### src/rtl/led7_defs.vh
// Segment patterns shared by the 7-segment encoder and decoder.
// Bit order is gfedcba: bit0 = segment a ... bit6 = segment g, active-high.
// LED7_ILLEGAL is the value reported for any unrecognised pattern.
`ifndef LED7_DEFS_VH
`define LED7_DEFS_VH

`define LED7_PAT_0 7'b0111111
`define LED7_PAT_1 7'b0000110
`define LED7_PAT_2 7'b1011011
`define LED7_PAT_3 7'b1001111
`define LED7_PAT_4 7'b1100110
`define LED7_PAT_5 7'b1101101
`define LED7_PAT_6 7'b1111101
`define LED7_PAT_7 7'b0000111
`define LED7_PAT_8 7'b1111111
`define LED7_PAT_9 7'b1100111

`define LED7_ILLEGAL 4'hF

`endif

### src/rtl/led7_scan_decoder_pkg.sv
// Shared types, widths and helpers for the 7-segment scan decoder.
// Latency: n/a (declarations only).
// Backpressure: n/a (declarations only).
package led7_scan_decoder_pkg;

  // Run counter width covers the largest stability window (255).
  localparam int CNT_W = 8;
  // Width of one decoded BCD digit.
  localparam int VAL_W = 4;

  // One decoded digit: BCD value plus its legality flag.
  typedef struct packed {
    logic [VAL_W-1:0] value;
    logic             legal;
  } digit_t;

  // Next run length: restart at 1 on any change, otherwise count up and saturate at the limit.
  function automatic logic [CNT_W-1:0] f_run_next(
    input logic [CNT_W-1:0] cnt,
    input logic             same,
    input logic [CNT_W-1:0] limit
  );
    if (!same) return CNT_W'(1);
    if (cnt >= limit) return limit;
    return cnt + CNT_W'(1);
  endfunction

endpackage

### src/rtl/led7_seg_decode.sv
// Decodes one 7-segment pattern into a BCD value and a legality flag.
// Latency: purely combinational.
// Backpressure: none; output follows the input.
`include "led7_defs.vh"

module led7_seg_decode
  import led7_scan_decoder_pkg::*;
(
  input  logic [6:0]       i_w_seg,
  output logic [VAL_W-1:0] o_w_value,
  output logic             o_w_legal
);

  // Table lookup; anything that is not one of the ten digit shapes is flagged illegal.
  always_comb begin
    o_w_value = `LED7_ILLEGAL;
    o_w_legal = 1'b1;
    case (i_w_seg)
      `LED7_PAT_0: o_w_value = 4'd0;
      `LED7_PAT_1: o_w_value = 4'd1;
      `LED7_PAT_2: o_w_value = 4'd2;
      `LED7_PAT_3: o_w_value = 4'd3;
      `LED7_PAT_4: o_w_value = 4'd4;
      `LED7_PAT_5: o_w_value = 4'd5;
      `LED7_PAT_6: o_w_value = 4'd6;
      `LED7_PAT_7: o_w_value = 4'd7;
      `LED7_PAT_8: o_w_value = 4'd8;
      `LED7_PAT_9: o_w_value = 4'd9;
      default: begin
        o_w_value = `LED7_ILLEGAL;
        o_w_legal = 1'b0;
      end
    endcase
  end

endmodule

### src/rtl/led7_scan_decoder.sv
// Recovers BCD digits from a multiplexed 7-segment bus and presents whole frames.
// Latency: a digit commits STABLE_CYCLES edges after it appears; its frame is presented on that same edge.
// Backpressure: frame held until i_w_frame_ready; a frame completing while one is pending is dropped (o_w_overrun).
module led7_scan_decoder
  import led7_scan_decoder_pkg::*;
#(
  parameter int DIGITS        = 4,
  parameter int STABLE_CYCLES = 3
) (
  input  logic                i_w_clk,
  input  logic                i_w_reset,
  input  logic [6:0]          i_w_seg,
  input  logic [DIGITS-1:0]   i_w_an,
  input  logic                i_w_frame_ready,
  output logic [4*DIGITS-1:0] o_w_frame,
  output logic [DIGITS-1:0]   o_w_frame_legal,
  output logic                o_w_frame_valid,
  output logic                o_w_error,
  output logic                o_w_overrun
);

  localparam int               SMP_W    = DIGITS + 7;
  localparam logic [CNT_W-1:0] L_STABLE = CNT_W'(STABLE_CYCLES);

  // Registered state.
  logic [SMP_W-1:0]    r_sample;
  logic [CNT_W-1:0]    r_run_cnt;
  logic [DIGITS-1:0]   r_seen;
  logic [4*DIGITS-1:0] r_stage_val;
  logic [DIGITS-1:0]   r_stage_legal;
  logic [4*DIGITS-1:0] r_frame;
  logic [DIGITS-1:0]   r_frame_legal;
  logic                r_frame_valid;
  logic                r_error;
  logic                r_overrun;

  // Combinational next-state and decode.
  logic [SMP_W-1:0]    w_sample_in;
  logic                w_same;
  logic [CNT_W-1:0]    w_run_nxt;
  logic                w_commit;
  logic                w_an_onehot;
  logic                w_an_multi;
  logic                w_digit_commit;
  logic [VAL_W-1:0]    w_dec_value;
  logic                w_dec_legal;
  digit_t              w_dec;
  logic [DIGITS-1:0]   w_seen_nxt;
  logic [4*DIGITS-1:0] w_stage_val_nxt;
  logic [DIGITS-1:0]   w_stage_legal_nxt;
  logic                w_complete;
  logic                w_load;

  assign w_sample_in = {i_w_an, i_w_seg};

  led7_seg_decode u_seg_decode (
    .i_w_seg   (i_w_seg),
    .o_w_value (w_dec_value),
    .o_w_legal (w_dec_legal)
  );

  assign w_dec = '{value: w_dec_value, legal: w_dec_legal};

  // Run length of the current bus value; commit exactly once per run when it reaches the window.
  // The "not already saturated" term lets a one-cycle window commit on every change but not on a hold.
  always_comb begin
    w_same    = (w_sample_in == r_sample);
    w_run_nxt = f_run_next(r_run_cnt, w_same, L_STABLE);
    w_commit  = (w_run_nxt == L_STABLE) && (!w_same || (r_run_cnt != L_STABLE));
  end

  // Merge a committed one-hot digit into staging and detect a completed frame on the same edge.
  always_comb begin
    w_an_onehot       = $onehot(i_w_an);
    w_an_multi        = (i_w_an != '0) && !w_an_onehot;
    w_digit_commit    = w_commit && w_an_onehot;
    w_stage_val_nxt   = r_stage_val;
    w_stage_legal_nxt = r_stage_legal;
    w_seen_nxt        = r_seen;
    if (w_digit_commit) begin
      w_seen_nxt = r_seen | i_w_an;
      for (int k = 0; k < DIGITS; k++) begin
        if (i_w_an[k]) begin
          w_stage_val_nxt[4*k +: 4] = w_dec.value;
          w_stage_legal_nxt[k]      = w_dec.legal;
        end
      end
    end
    w_complete = w_digit_commit && (&w_seen_nxt);
    w_load     = w_complete && (!r_frame_valid || i_w_frame_ready);
  end

  // Sample the bus every edge and track how long it has been steady.
  always_ff @(posedge i_w_clk or posedge i_w_reset) begin
    if (i_w_reset) begin
      r_sample  <= '0;
      r_run_cnt <= '0;
    end else begin
      r_sample  <= w_sample_in;
      r_run_cnt <= w_run_nxt;
    end
  end

  // Accumulate committed digits; the seen mask restarts once a frame is complete.
  always_ff @(posedge i_w_clk or posedge i_w_reset) begin
    if (i_w_reset) begin
      r_seen        <= '0;
      r_stage_val   <= '0;
      r_stage_legal <= '0;
    end else begin
      r_seen        <= w_complete ? '0 : w_seen_nxt;
      r_stage_val   <= w_stage_val_nxt;
      r_stage_legal <= w_stage_legal_nxt;
    end
  end

  // Output frame handshake plus one-cycle error and overrun pulses.
  always_ff @(posedge i_w_clk or posedge i_w_reset) begin
    if (i_w_reset) begin
      r_frame       <= '0;
      r_frame_legal <= '0;
      r_frame_valid <= 1'b0;
      r_error       <= 1'b0;
      r_overrun     <= 1'b0;
    end else begin
      r_error   <= w_commit && w_an_multi;
      r_overrun <= w_complete && !w_load;
      if (w_load) begin
        r_frame       <= w_stage_val_nxt;
        r_frame_legal <= w_stage_legal_nxt;
        r_frame_valid <= 1'b1;
      end else if (r_frame_valid && i_w_frame_ready) begin
        r_frame_valid <= 1'b0;
      end
    end
  end

  assign o_w_frame       = r_frame;
  assign o_w_frame_legal = r_frame_legal;
  assign o_w_frame_valid = r_frame_valid;
  assign o_w_error       = r_error;
  assign o_w_overrun     = r_overrun;

endmodule

### config.mk
export PLATFORM = ihp-sg13g2
export DESIGN_NAME = led7_scan_decoder
export DESIGN_NICKNAME = d
export VERILOG_FILES = /design/src/rtl/led7_scan_decoder_pkg.sv /design/src/rtl/led7_seg_decode.sv /design/src/rtl/led7_scan_decoder.sv
export VERILOG_INCLUDE_DIRS = /design/src /design/src/rtl
export SDC_FILE = /design/constraint.sdc
export NUM_CORES = 1
export LEC_CHECK = 0
export BUFFER_PORTS_ARGS = -buffer_cell sg13g2_buf_2
export CORE_AREA = 35 35 154 157
export CTS_BUF_LIST = sg13g2_buf_8
export DETAILED_ROUTE_END_ITERATION = 16
export DIE_AREA = 0 0 189 192
export HOLD_SLACK_MARGIN = 0.08
export PLACE_DENSITY = 0.64
export SYNTH_ARGS = -nofsm -noshare
export SYNTH_HDL_FRONTEND = slang
export SYNTH_SLANG_ARGS = --single-unit
export TNS_END_PERCENT = 100
### constraint.sdc
create_clock -name i_w_clk -period 1.9 [get_ports i_w_clk]
set_clock_uncertainty 0.2 [all_clocks]
set_input_delay 0.095 -clock i_w_clk [delete_from_list [all_inputs] [get_ports i_w_clk]]
set_output_delay 0.095 -clock i_w_clk [all_outputs]
set_load 0.1 [all_outputs]
# Yosys cells after proc, flatten, opt, wreduce, memory -nomap -nowiden
# Cells that the tools add are included.
# totals
ff_bits,66
input_bits,14
out_inout_bits,23
elab_cells,70
# op_classes
add_sub_neg,4
n_lt_le_gt_ge,1
eq_ne,14
mux,22
bitwise,1
reduce_logical,18
# op_table
operator,n
$eq A7 B7 Y1 const B,7
$pmux W4 S10,1
$mux W8,4
$mux W4,7
$mux W16,1
$eq A7 B3 Y1 const B,2
$eq A11 B11 Y1,1
$reduce_or A10 Y1,1
$mux W1,9
$add A8 B1 Y8 const B,1
$eq A8 B2 Y1 const B,1
$ge A8 B2 Y1 const B,1
$logic_and A1 B1 Y1,8
$ne A8 B2 Y1 const B,1
$eq A7 B6 Y1 const B,1
$add A1 B1 Y2,2
$logic_not A1 Y1,4
$or A4 B4 Y4,1
$reduce_and A4 Y1,1
$reduce_bool A4 Y1,1
$add A2 B2 Y3,1
$eq A3 B1 Y1 const B,1
$logic_or A1 B1 Y1,2
$reduce_bool A2 Y1,1

# Logic depth before layout (Yosys ltp)
# Gate-level depths: netlist (run 1).
# logic_depth
ltp_word,14
mapped_depth,9
depth_no_buf,6

# By module
# From an unflattened synthesis (run 1), not the netlist that was laid out.
# unflattened
hier_cells,250
hier_area_um2,5296.2
# modules_own_cells
module,instances,cells_per_inst,area_per_inst_um2
led7_scan_decoder,1,209,4780.9
led7_seg_decode,1,41,515.3

# Worst setup path before layout (run 1)
# No wires, ideal clock.
# synth_path
path_type,reg-to-reg
from,register r_sample[9]
to,register r_frame[2] (netlist: o_w_frame[2])
t_arrival_ns,1.321
required_time_ns,1.574
slack_ns,0.253
stages_incl_launch_ff,8
path_cell_list,dfrbpq_1 -> xnor2_1 -> nand4_1 -> or4_1 -> buf_4 -> nor4_2 -> mux2_2 -> mux2_1
# synth_between
elab_cells_between_ends,12
# synth_lines
element,line_no,text
"start, declared",led7_scan_decoder.sv:26,logic [SMP_W-1:0] r_sample;
"start signal, assigned",led7_scan_decoder.sv:99,r_sample <= w_sample_in;
$eq A11 B11 Y1 *,led7_scan_decoder.sv:67,w_same = (w_sample_in == r_sample);
$mux W8 or $logic_not A1 Y1 (tied branches),"led7_scan_decoder_pkg.sv:24, led7_scan_decoder.sv:69",
$eq A8 B2 Y1 or $logic_or A1 B1 Y1 (tied branches),led7_scan_decoder.sv:69,w_commit = (w_run_nxt == L_STABLE) && (!w_same || (r_run_cnt != L_STABLE));
$logic_and A1 B1 Y1 *,led7_scan_decoder.sv:69,
$logic_and A1 B1 Y1 *,led7_scan_decoder.sv:76,w_digit_commit = w_commit && w_an_onehot;
$mux W16 *,led7_scan_decoder.sv:80,if (w_digit_commit) begin
named net w_stage_val_nxt[2],led7_scan_decoder.sv:49,logic [4*DIGITS-1:0] w_stage_val_nxt;
"end signal, assigned",led7_scan_decoder.sv:129,r_frame <= w_stage_val_nxt;
"end, declared",led7_scan_decoder.sv:31,logic [4*DIGITS-1:0] r_frame;
# The timed path passes the listed nets; every way through them passes the cells marked *.
# A chain may end at the register's enable or synchronous reset.

# Final worst setup path (run 1)
# layout_path
from,input port i_w_an[0]
to,register r_frame[2] (netlist: o_w_frame[2])
# layout_between
elab_cells_between_ends,17
# layout_lines
element,line_no,text
"start, declared",led7_scan_decoder.sv:13,"input logic [DIGITS-1:0] i_w_an,"
$eq A11 B11 Y1,led7_scan_decoder.sv:67,
$mux W8 or $logic_not A1 Y1 (tied branches),"led7_scan_decoder_pkg.sv:24, led7_scan_decoder.sv:69",
$eq A8 B2 Y1 or $logic_or A1 B1 Y1 (tied branches),led7_scan_decoder.sv:69,
$logic_and A1 B1 Y1,led7_scan_decoder.sv:69,
$logic_and A1 B1 Y1,led7_scan_decoder.sv:76,
$mux W16 *,led7_scan_decoder.sv:80,
named net w_stage_val_nxt[2],led7_scan_decoder.sv:49,
# Marked as above.

==> out/results.ini, run 1 <==
[run_status]
status = finished, violations left
violations = fanout limit

[power]
seqPwrFrac = 0.600
power.density_nw_per_um2 = 465
clkPwrFrac = 0.361
vdd_drop_max_uv = 3230
p_int_mw = 2.39
power.total_mw = 2.82
power.switching_uw = 425
power.share.combinational = 0.040
p_leak_nw = 530
switching_share = 0.151

[global_routing]
track_usage = 0.0364
grt_pass1_vias = 2101
grt_pass1_wl_um = 14500
grt_overflow_total = 0
grt_max_degree = 17
antenna_found_initial = 0

[timing]
fin_ws_ps = 98.7
slew_headroom = 0.889
slew_viol_final = 0
min_period_ps = 1800
drv_fanout = 1
finalHoldViolCount = 0
max_freq_mhz = 555
period_share = 0.948
final-setup-viol-count = 0
max_slew.worst_pin.slew_ps = 278

[clock_tree]
root_buffer = buf_8
cts_htree_levels = 4
numCtsBuffers = 17
cts_sinks = 60
cts_tree = done
cts_buffer_depth = 2
insertion_delay_ps = 220
clk_pin_slew_ps = 30

[worst_hold_path]
hold_path_depth = 2
holdPathEnd = o_w_frame[15]
hold_class = flop to flop
hp-start = o_w_frame[15]

[routing]
final_antenna_net_count = 0
initialDrtViolationCount = 87
drc_errors = 0
vias = 1909
wl_per_cell_um = 28.4
via_per_inst = 5.91
wirelength_um = 9180
dr.pass1.iters = 5

[critical_path]
crit_slowest_cell = dlygate4sd3_1
cp-start-kind = input port
max_stage_delay_ps = 350
path_delay_family = buffers and inverters
crit_path_cell_trace = dlygate4sd3_1 > buf_2 > xnor2_1 > nand3_1 > or4_1 > nor4_2 > buf_4 > mux2_2 > mux2_1
crit-reg2reg-launch = r_sample[9]
end_kind = flop
ff2ff_setup_slack_ps = 140
r2r_cells = 7
cp.buffers_inverters = 3
worstPathArrival_ps = 1710
r2r_end = o_w_frame[4]
crit_fanout = 7
required_ps = 1800
criticalPathCategory = input port to flop

[placed_design]
portBuffers = 36
dp.cells = 284
globalplace.congestion = 0.496
dp_hpwl_um = 6820
dp_slack_ps = 88.2

[floorplan]
die-area_um2 = 36300
ios = 37
die_w_um = 189
core-area_um2 = 13900
die_y_um = 192
row_count = 31
start_util = 0.360
nWellTaps = 0

[yosys]
synth_cells = 229
synth-main-ff-cell = dfrbpq_1
syn_area_per_cell_um2 = 21.8
netlist_area_um2 = 5000
synthDistinctLibCells = 34
ys.warnings.count = 1
yosysSeqAreaShare = 0.588
synth_nets = 243
synth_seq_cells = 60

[layout]
antenna_cells = 0
fin_cells = 323
drive_above_1_share = 0.226
area_growth_pct = 21.2
num-fill-cells = 815
seqCellArea_um2 = 2940
nets = 335
multi_input_area_um2 = 1760

[flow_run]
max_cap_viol_count = 0

-- metrics by stage --
step                 util  cell area, um^2  setup TNS [ps]  hold WS [ps]
detailed placement  0.385             5350               0          8.61
CTS                 0.434             6030               0          83.8
global route        0.436             6060           -1.34           101
floorplan               -             5000               0         -72.8
global placement    0.384             5340               0          7.75
finish              0.436             6060               0          80.0
-- cells in the final DEF, fill, tap and decap left out, types with 2 or more instances in the layout --
cell and instances:
or2_1 3, nor3_1 6, nand2_1 11, buf_8 18
a21o_1 3, o21ai_1 8, buf_4 2, mux2_1 29
and2_1 3, buf_2 38, inv_1 22, a21oi_1 7
nor2b_1 2, dfrbpq_1 60, buf_1 25, dlygate4sd3_1 15
mux2_2 5, nand3_1 4, or4_1 2, nand2b_1 8
a221oi_1 4, or3_2 2, xnor2_1 12, nor4_2 3
nand4_1 4, nor2_1 15
-- repair_timing --
item / CTS / global route
hold buffers: 16 / 0
endpoints found under the setup margin: 0 / 16
setup buffers: 0 / 2
hold endpoints to repair: 18 / 0
gates resized for setup: 0 / 7
-- worst register-to-register path: cells and delay by family, from the launching register on --
family / cells / stage delay (ps)
AOI/OAI and AO/OA: 1 / 50
xor gates and xnor gates: 1 / 100
buffers and inverters: 1 / 430
DFF: 1 / 190
and+or+nand+nor: 4 / 680
-- area by class of cell --
cell class                 count  area share
clock buffer                  17      0.0661
clock inverter                 4     0.00359
inverter                      18      0.0162
multi-input combinational    142       0.291
sequential                    60       0.485
timing repair buffer          82       0.138
-- kinds of logic after synthesis --
kind of cell | share of synthesized area
AND/OR/NAND/NOR | 0.140
flip-flops | 0.588
multiplexers | 0.125
buffers and inverters | 0.0613
AO/OA/AOI/OAI | 0.0486
XOR/XNOR | 0.0377
-- Yosys cell counts (2+ instances only) --
library cell	instances	area, um^2
or3_1	2	25.4
o21ai_1	8	72.6
nand4_1	4	43.5
or4_1	2	29.0
or2_1	3	27.2
buf_8	6	142
inv_1	18	98.0
a221oi_1	4	58.1
dfrbpq_1	60	2940
a21o_1	3	38.1
nor4_2	3	65.3
mux2_2	5	99.8
a21oi_1	7	63.5
nor2b_1	2	18.1
nor3_1	6	54.4
nand2b_1	8	72.6
mux2_1	29	526
nor2_1	15	109
nand3_1	4	36.3
and2_1	4	36.3
xnor2_1	12	174
nand2_1	12	87.1
-- power by group through the flow --
| stage | Sequential [mW] | Combinational [mW] | Clock [mW] |
|---|---|---|---|
| finish | 1.69 | 0.112 | 1.02 |
| global route | 1.69 | 0.123 | 1.09 |
| CTS | 1.69 | 0.111 | 1.03 |
| detailed placement | 1.70 | 0.0918 | 0 |
| global placement | 1.70 | 0.0896 | 0 |
| floorplan | 1.71 | 0.0643 | 0 |
-- flip-flops by register name (all words and copies together), names as in the netlist, 2 cells and up --
name	count
o_w_frame	16
r_stage_val	16
o_w_frame_legal	4
r_sample	11
r_stage_legal	4
r_run_cnt	2
r_seen	4
-- routing by layer --
| layer | global-route usage | wire length [um] | up-vias |
|---|---|---|---|
| Metal1 | - | - | 1016 |
| Metal2 | 0.0882 | 4920 | 869 |
| Metal3 | 0.0601 | 4150 | 24 |
| Metal4 | 0 | 107 | 0 |
| Metal5 | 0 | 0 | - |
-- worst max path at each step --
stage	start	to	cells past startpoint
global route	i_w_an[0]	o_w_frame[6]	9
floorplan	r_sample[9]	o_w_frame[2]	7
detailed placement	i_w_seg[4]	o_w_frame[2]	8
finish	i_w_an[0]	o_w_frame[2]	9
global placement	i_w_an[1]	o_w_frame[2]	8
CTS	i_w_an[0]	o_w_frame_legal[0]	9
No activity file was read; power rests on OpenSTA's default activity.
==> run 2, diff against run 1 <==
ABC_AREA = 1   (was default)
CELL_PAD_IN_SITES_DETAIL_PLACEMENT = 1   (was default)
CELL_PAD_IN_SITES_GLOBAL_PLACEMENT = 1   (was default)
CORE_AREA = 35 35 153 156   (was 35 35 154 157)
DIE_AREA = 0 0 188 191   (was 0 0 189 192)
PLACE_DENSITY = 0.74   (was 0.64)
==> out/results.ini, run 2 <==
[worst_hold_path]
hold_class = flop to flop

[routing]
final_antenna_net_count = 0
dr.pass1.iters = 4
wl_per_cell_um = 24.9
initialDrtViolationCount = 61
via_per_inst = 5.55
vias = 2147
wirelength_um = 9630
drc_errors = 0

[timing]
max_freq_mhz = 562
finalHoldViolCount = 0
slew_viol_final = 0
tns_ps = 0
slew_headroom = 0.886
rsz0062_at_grt = false
drv_fanout = 1
max_slew.worst_pin.slew_ps = 286
period_share = 0.937
min_period_ps = 1780
final-setup-viol-count = 0
holdWs_ps = 81.4

[critical_path]
crit_path_cell_trace = buf_2 > dlygate4sd3_1 > nand2_1 > o21ai_1 > a21oi_1 > nand3_1 > nand2b_2 > nand3_1 > nor2b_2 > buf_8 > nand3_1 > nand2_1
end_kind = flop
crit_fanout = 8
cp-start-kind = input port
crit_slowest_cell = dlygate4sd3_1
max_stage_delay_ps = 420
criticalPathCategory = input port to flop
path_delay_family = simple AND/OR/NAND/NOR gates
crit_top_cell = nand3_1
worstPathArrival_ps = 1680
required_ps = 1800
cp.buffers_inverters = 3

[yosys]
synth_seq_cells = 60
synthDistinctLibCells = 24
yosysSeqAreaShare = 0.605
yosysTopAreaCell = dfrbpq_1
synth_most_common_cell = nand2_1
syn_area_per_cell_um2 = 16.8
synth_top_area_share = 0.605
synth_cells = 289
ys.warnings.count = 1
netlist_area_um2 = 4860
synthTopCellsByCount = nand2_1, dfrbpq_1, nand3_1
synthTopCellsByArea = dfrbpq_1, nand2_1, nand3_1, inv_1, nor2_1
synth-main-ff-cell = dfrbpq_1
synth_nets = 303

[layout]
final_util = 0.443
drive_above_1_share = 0.189
final_common_cell = nand2_1
num-fill-cells = 952
stdcell_area_um2 = 6100
final_cell_mix = nand2_1, dfrbpq_1, buf_2
nets = 399
area_growth_pct = 25.5
antenna_cells = 0
fin_cells = 387

[run_status]
status = finished, violations left
violations = fanout limit

[flow_run]
max_cap_viol_count = 0

[clock_tree]
cts_htree_levels = 4
cts_buffer_depth = 2
root_buffer = buf_8
insertion_delay_ps = 220
cts_tree = done
clk_pin_slew_ps = 30
cts_sinks = 60
numCtsBuffers = 17

[global_routing]
grt_max_degree = 17
grt_pass1_vias = 2334
antenna_found_initial = 0
track_usage = 0.0378
grt_overflow_total = 0
grt_pass1_wl_um = 15300

[power]
vdd_drop_max_uv = 4740
power.density_nw_per_um2 = 458
p_leak_nw = 480

[placed_design]
portBuffers = 36
placed_area_um2 = 5280
dp.cells = 344
dp_hpwl_um = 7350
globalplace.congestion = 0.479

[floorplan]
core-area_um2 = 13800
start_util = 0.353
die_w_um = 188
die_y_um = 191
nWellTaps = 0
die-area_um2 = 35900
ios = 37
row_count = 31

## run 2: changes by cell type in the layout (fill, tap and decap cells not counted), sizes merged, moves of 5 or more
cell / before / now
inv: 22 / 30
mux2: 34 / 1
nand2: 12 / 103
nand3: 4 / 29
nor2b: 2 / 7
xnor2: 12 / 6
## run 2: cell families after synthesis
family | synth area share
compound gates | 0.0261
xor+xnor | 0.0328
buf+inv | 0.0493
flops | 0.605
mux | 0.00373
simple gates | 0.283
## run 2: through the flow
step,power [mW],setup WS [ps]
after global placement,1.77,179
after CTS,2.81,14.2
final,2.79,121
after floorplan,1.74,345
after global routing,2.88,38.0
after detailed placement,1.78,144
## run 2: worst paths after layout
check,startpoint,endpoint,slack [ps],cells after the start
max,i_w_an[1],o_w_frame[4],120,12
min,o_w_frame[0],o_w_frame[0],80,2
max reg2reg,r_sample[9],o_w_frame[4],140,12
min reg2reg,o_w_frame[0],o_w_frame[0],80,2
max in group asynchronous,i_w_reset,o_w_frame[3],620,5
min in group asynchronous,i_w_reset,r_stage_val[4],420,3
## run 2: timing repair
action                                  in CTS  in global routing
endpoints found under the hold margin       23                  2
endpoints found under the setup margin       0                 26
setup buffers                                0                  6
resized for setup                            0                 17
hold buffers                                15                  2
## run 2: routing by layer
metal	up-vias	routed length, um	share of wire	global-route usage
Metal2	975	5210	0.54	0.0917
Metal1	1156	-	-	-
Metal3	16	4350	0.45	0.0625
Metal4	0	66	0.0069	0
Metal5	-	0	0	0
## run 2: power by group
group / internal [mW] / switching (mW)
clock: 0.655 / 0.356
sequential: 1.68 / 0.00275
combinational: 0.0440 / 0.0537
total: 2.38 / 0.412
## run 2: final cells by class
type | instances | area (um^2) | area share
Clock buffer | 17 | 401 | 0.0657
Sequential cell | 60 | 2940 | 0.482
Multi-Input combinational cell | 196 | 1690 | 0.278
Inverter | 26 | 142 | 0.0232
Clock inverter | 4 | 21.8 | 0.00357
Timing Repair Buffer | 84 | 904 | 0.148
## run 2: worst min-delay path: stages (launching register included)
cell and delay [ps]:
dfrbpq_1 170, nand2_1 40, nand2_1 40
==> run 3, diff against run 2 <==
CTS_BUF_LIST = sg13g2_buf_4 sg13g2_buf_8   (was sg13g2_buf_8)
==> out/results.ini, run 3 (same netlist as run 2, synthesis figures left out) <==
[global_routing]
track_usage = 0.0385
grt_max_degree = 17
grt_pass1_vias = 2374
antenna_found_initial = 0
grt_busiest_layer = Metal2
grt_pass1_wl_um = 15600
use_metal4 = 0
grt.metal2_usage = 0.0945
grt_overflow_total = 0
grtUsagemetal3 = 0.0628

[layout]
num-fill-cells = 959
multi_input_area_um2 = 1690
final_cell_mix = nand2_1, dfrbpq_1, buf_2
antenna_cells = 0
area_growth_pct = 26.1
final_util = 0.445
stdcell_area_um2 = 6130
final_common_cell = nand2_1
drive_above_1_share = 0.179
nets = 403
fin_cells = 391
seqCellArea_um2 = 2940

[clock_tree]
cts_sinks = 60
root_buffer = buf_4
numCtsBuffers = 17
cts_htree_levels = 4
insertion_delay_ps = 330
cts_tree = done
cts_buffer_depth = 2
clk_pin_slew_ps = 30

[placed_design]
dp.cells = 344
globalplace.congestion = 0.479
dp_hpwl_um = 7350
dp_slack_ps = 144
portBuffers = 36
placed_area_um2 = 5280

[routing]
wirelength_um = 9790
wl_per_cell_um = 25.0
dr.pass1.iters = 4
vias = 2143
initialDrtViolationCount = 86
via_per_inst = 5.48
drc_errors = 0
final_antenna_net_count = 0

[critical_path]
criticalPathCategory = input port to flop
end_kind = flop
worstPathArrival_ps = 1780
required_ps = 1910
crit_fanout = 7
cp-start-kind = input port

[timing]
min_period_ps = 1770
slew_headroom = 0.906
tns_ps = 0
holdWs_ps = 82.8
final-setup-viol-count = 0
fin_ws_ps = 135
drv_fanout = 1
max_freq_mhz = 566
max_slew.worst_pin.slew_ps = 236
finalHoldViolCount = 0
period_share = 0.929
slew_viol_final = 0
rsz0062_at_grt = false

[floorplan]
nWellTaps = 0
ios = 37
die_y_um = 191
die_w_um = 188
die-area_um2 = 35900
core-area_um2 = 13800
row_count = 31
start_util = 0.353

[flow_run]
max_cap_viol_count = 0

[power]
vdd_drop_max_uv = 6360
p_leak_nw = 476
power.total_mw = 2.78
power.density_nw_per_um2 = 454

[run_status]
status = finished, violations left
violations = fanout limit

[worst_hold_path]
hold_class = flop to flop

-- run 3: changes by cell type in the layout (fill, tap and decap cells not counted), sizes merged --
cell	previous run	this run
buf	84	80
dlygate4sd3	15	25
dlygate4sd2	2	0
-- run 3: power by group --
part | switching (mW) | internal, mW | total [mW]
registers | 0.00281 | 1.68 | 1.68
logic | 0.0553 | 0.0521 | 0.107
clock network | 0.352 | 0.639 | 0.992
-- run 3: timing repair --
action,CTS,global route
resized for setup,0,4
hold buffers,25,0
setup buffers,0,1
endpoints found under the setup margin,0,24
hold endpoints to repair,45,0
-- run 3: worst max-delay path: stages --
cell and delay [ps]:
dlygate4sd3_1 360, buf_2 100, xor2_1 110, nor2_1 70, nand2_1 90, nor3_2 160
nand3_1 170, nand2b_2 70, nand2_1 60, nor2b_2 60, nand3_1 90, buf_4 100
buf_1 130, nand2_1 50, nand2_1 50
-- run 3: worst paths after layout --
kind                         startpoint            endpoint  slack (ps)  depth (start not counted)
max in group asynchronous     i_w_reset        o_w_frame[3]         740                          5
setup / recovery              i_w_an[1]  o_w_frame_legal[1]         130                         15
hold reg to reg            o_w_frame[0]        o_w_frame[0]          80                          2
min in group asynchronous     i_w_reset      r_stage_val[4]         310                          3
setup reg to reg            r_sample[9]  o_w_frame_legal[1]         190                         14
hold / removal             o_w_frame[0]        o_w_frame[0]          80                          2
-- run 3: per-layer routing --
| layer | vias up | routed length, um |
|---|---|---|
| Metal5 | - | 0 |
| Metal2 | 960 | 5290 |
| Metal1 | 1160 | - |
| Metal3 | 23 | 4360 |
| Metal4 | 0 | 144 |
-- run 3: final cells by class --
cell class                 count  share of cell area
timing repair buffer          88               0.154
multi-input combinational    196               0.276
sequential                    60               0.479
clock inverter                 4             0.00355
clock buffer                  17              0.0639
inverter                      26              0.0231
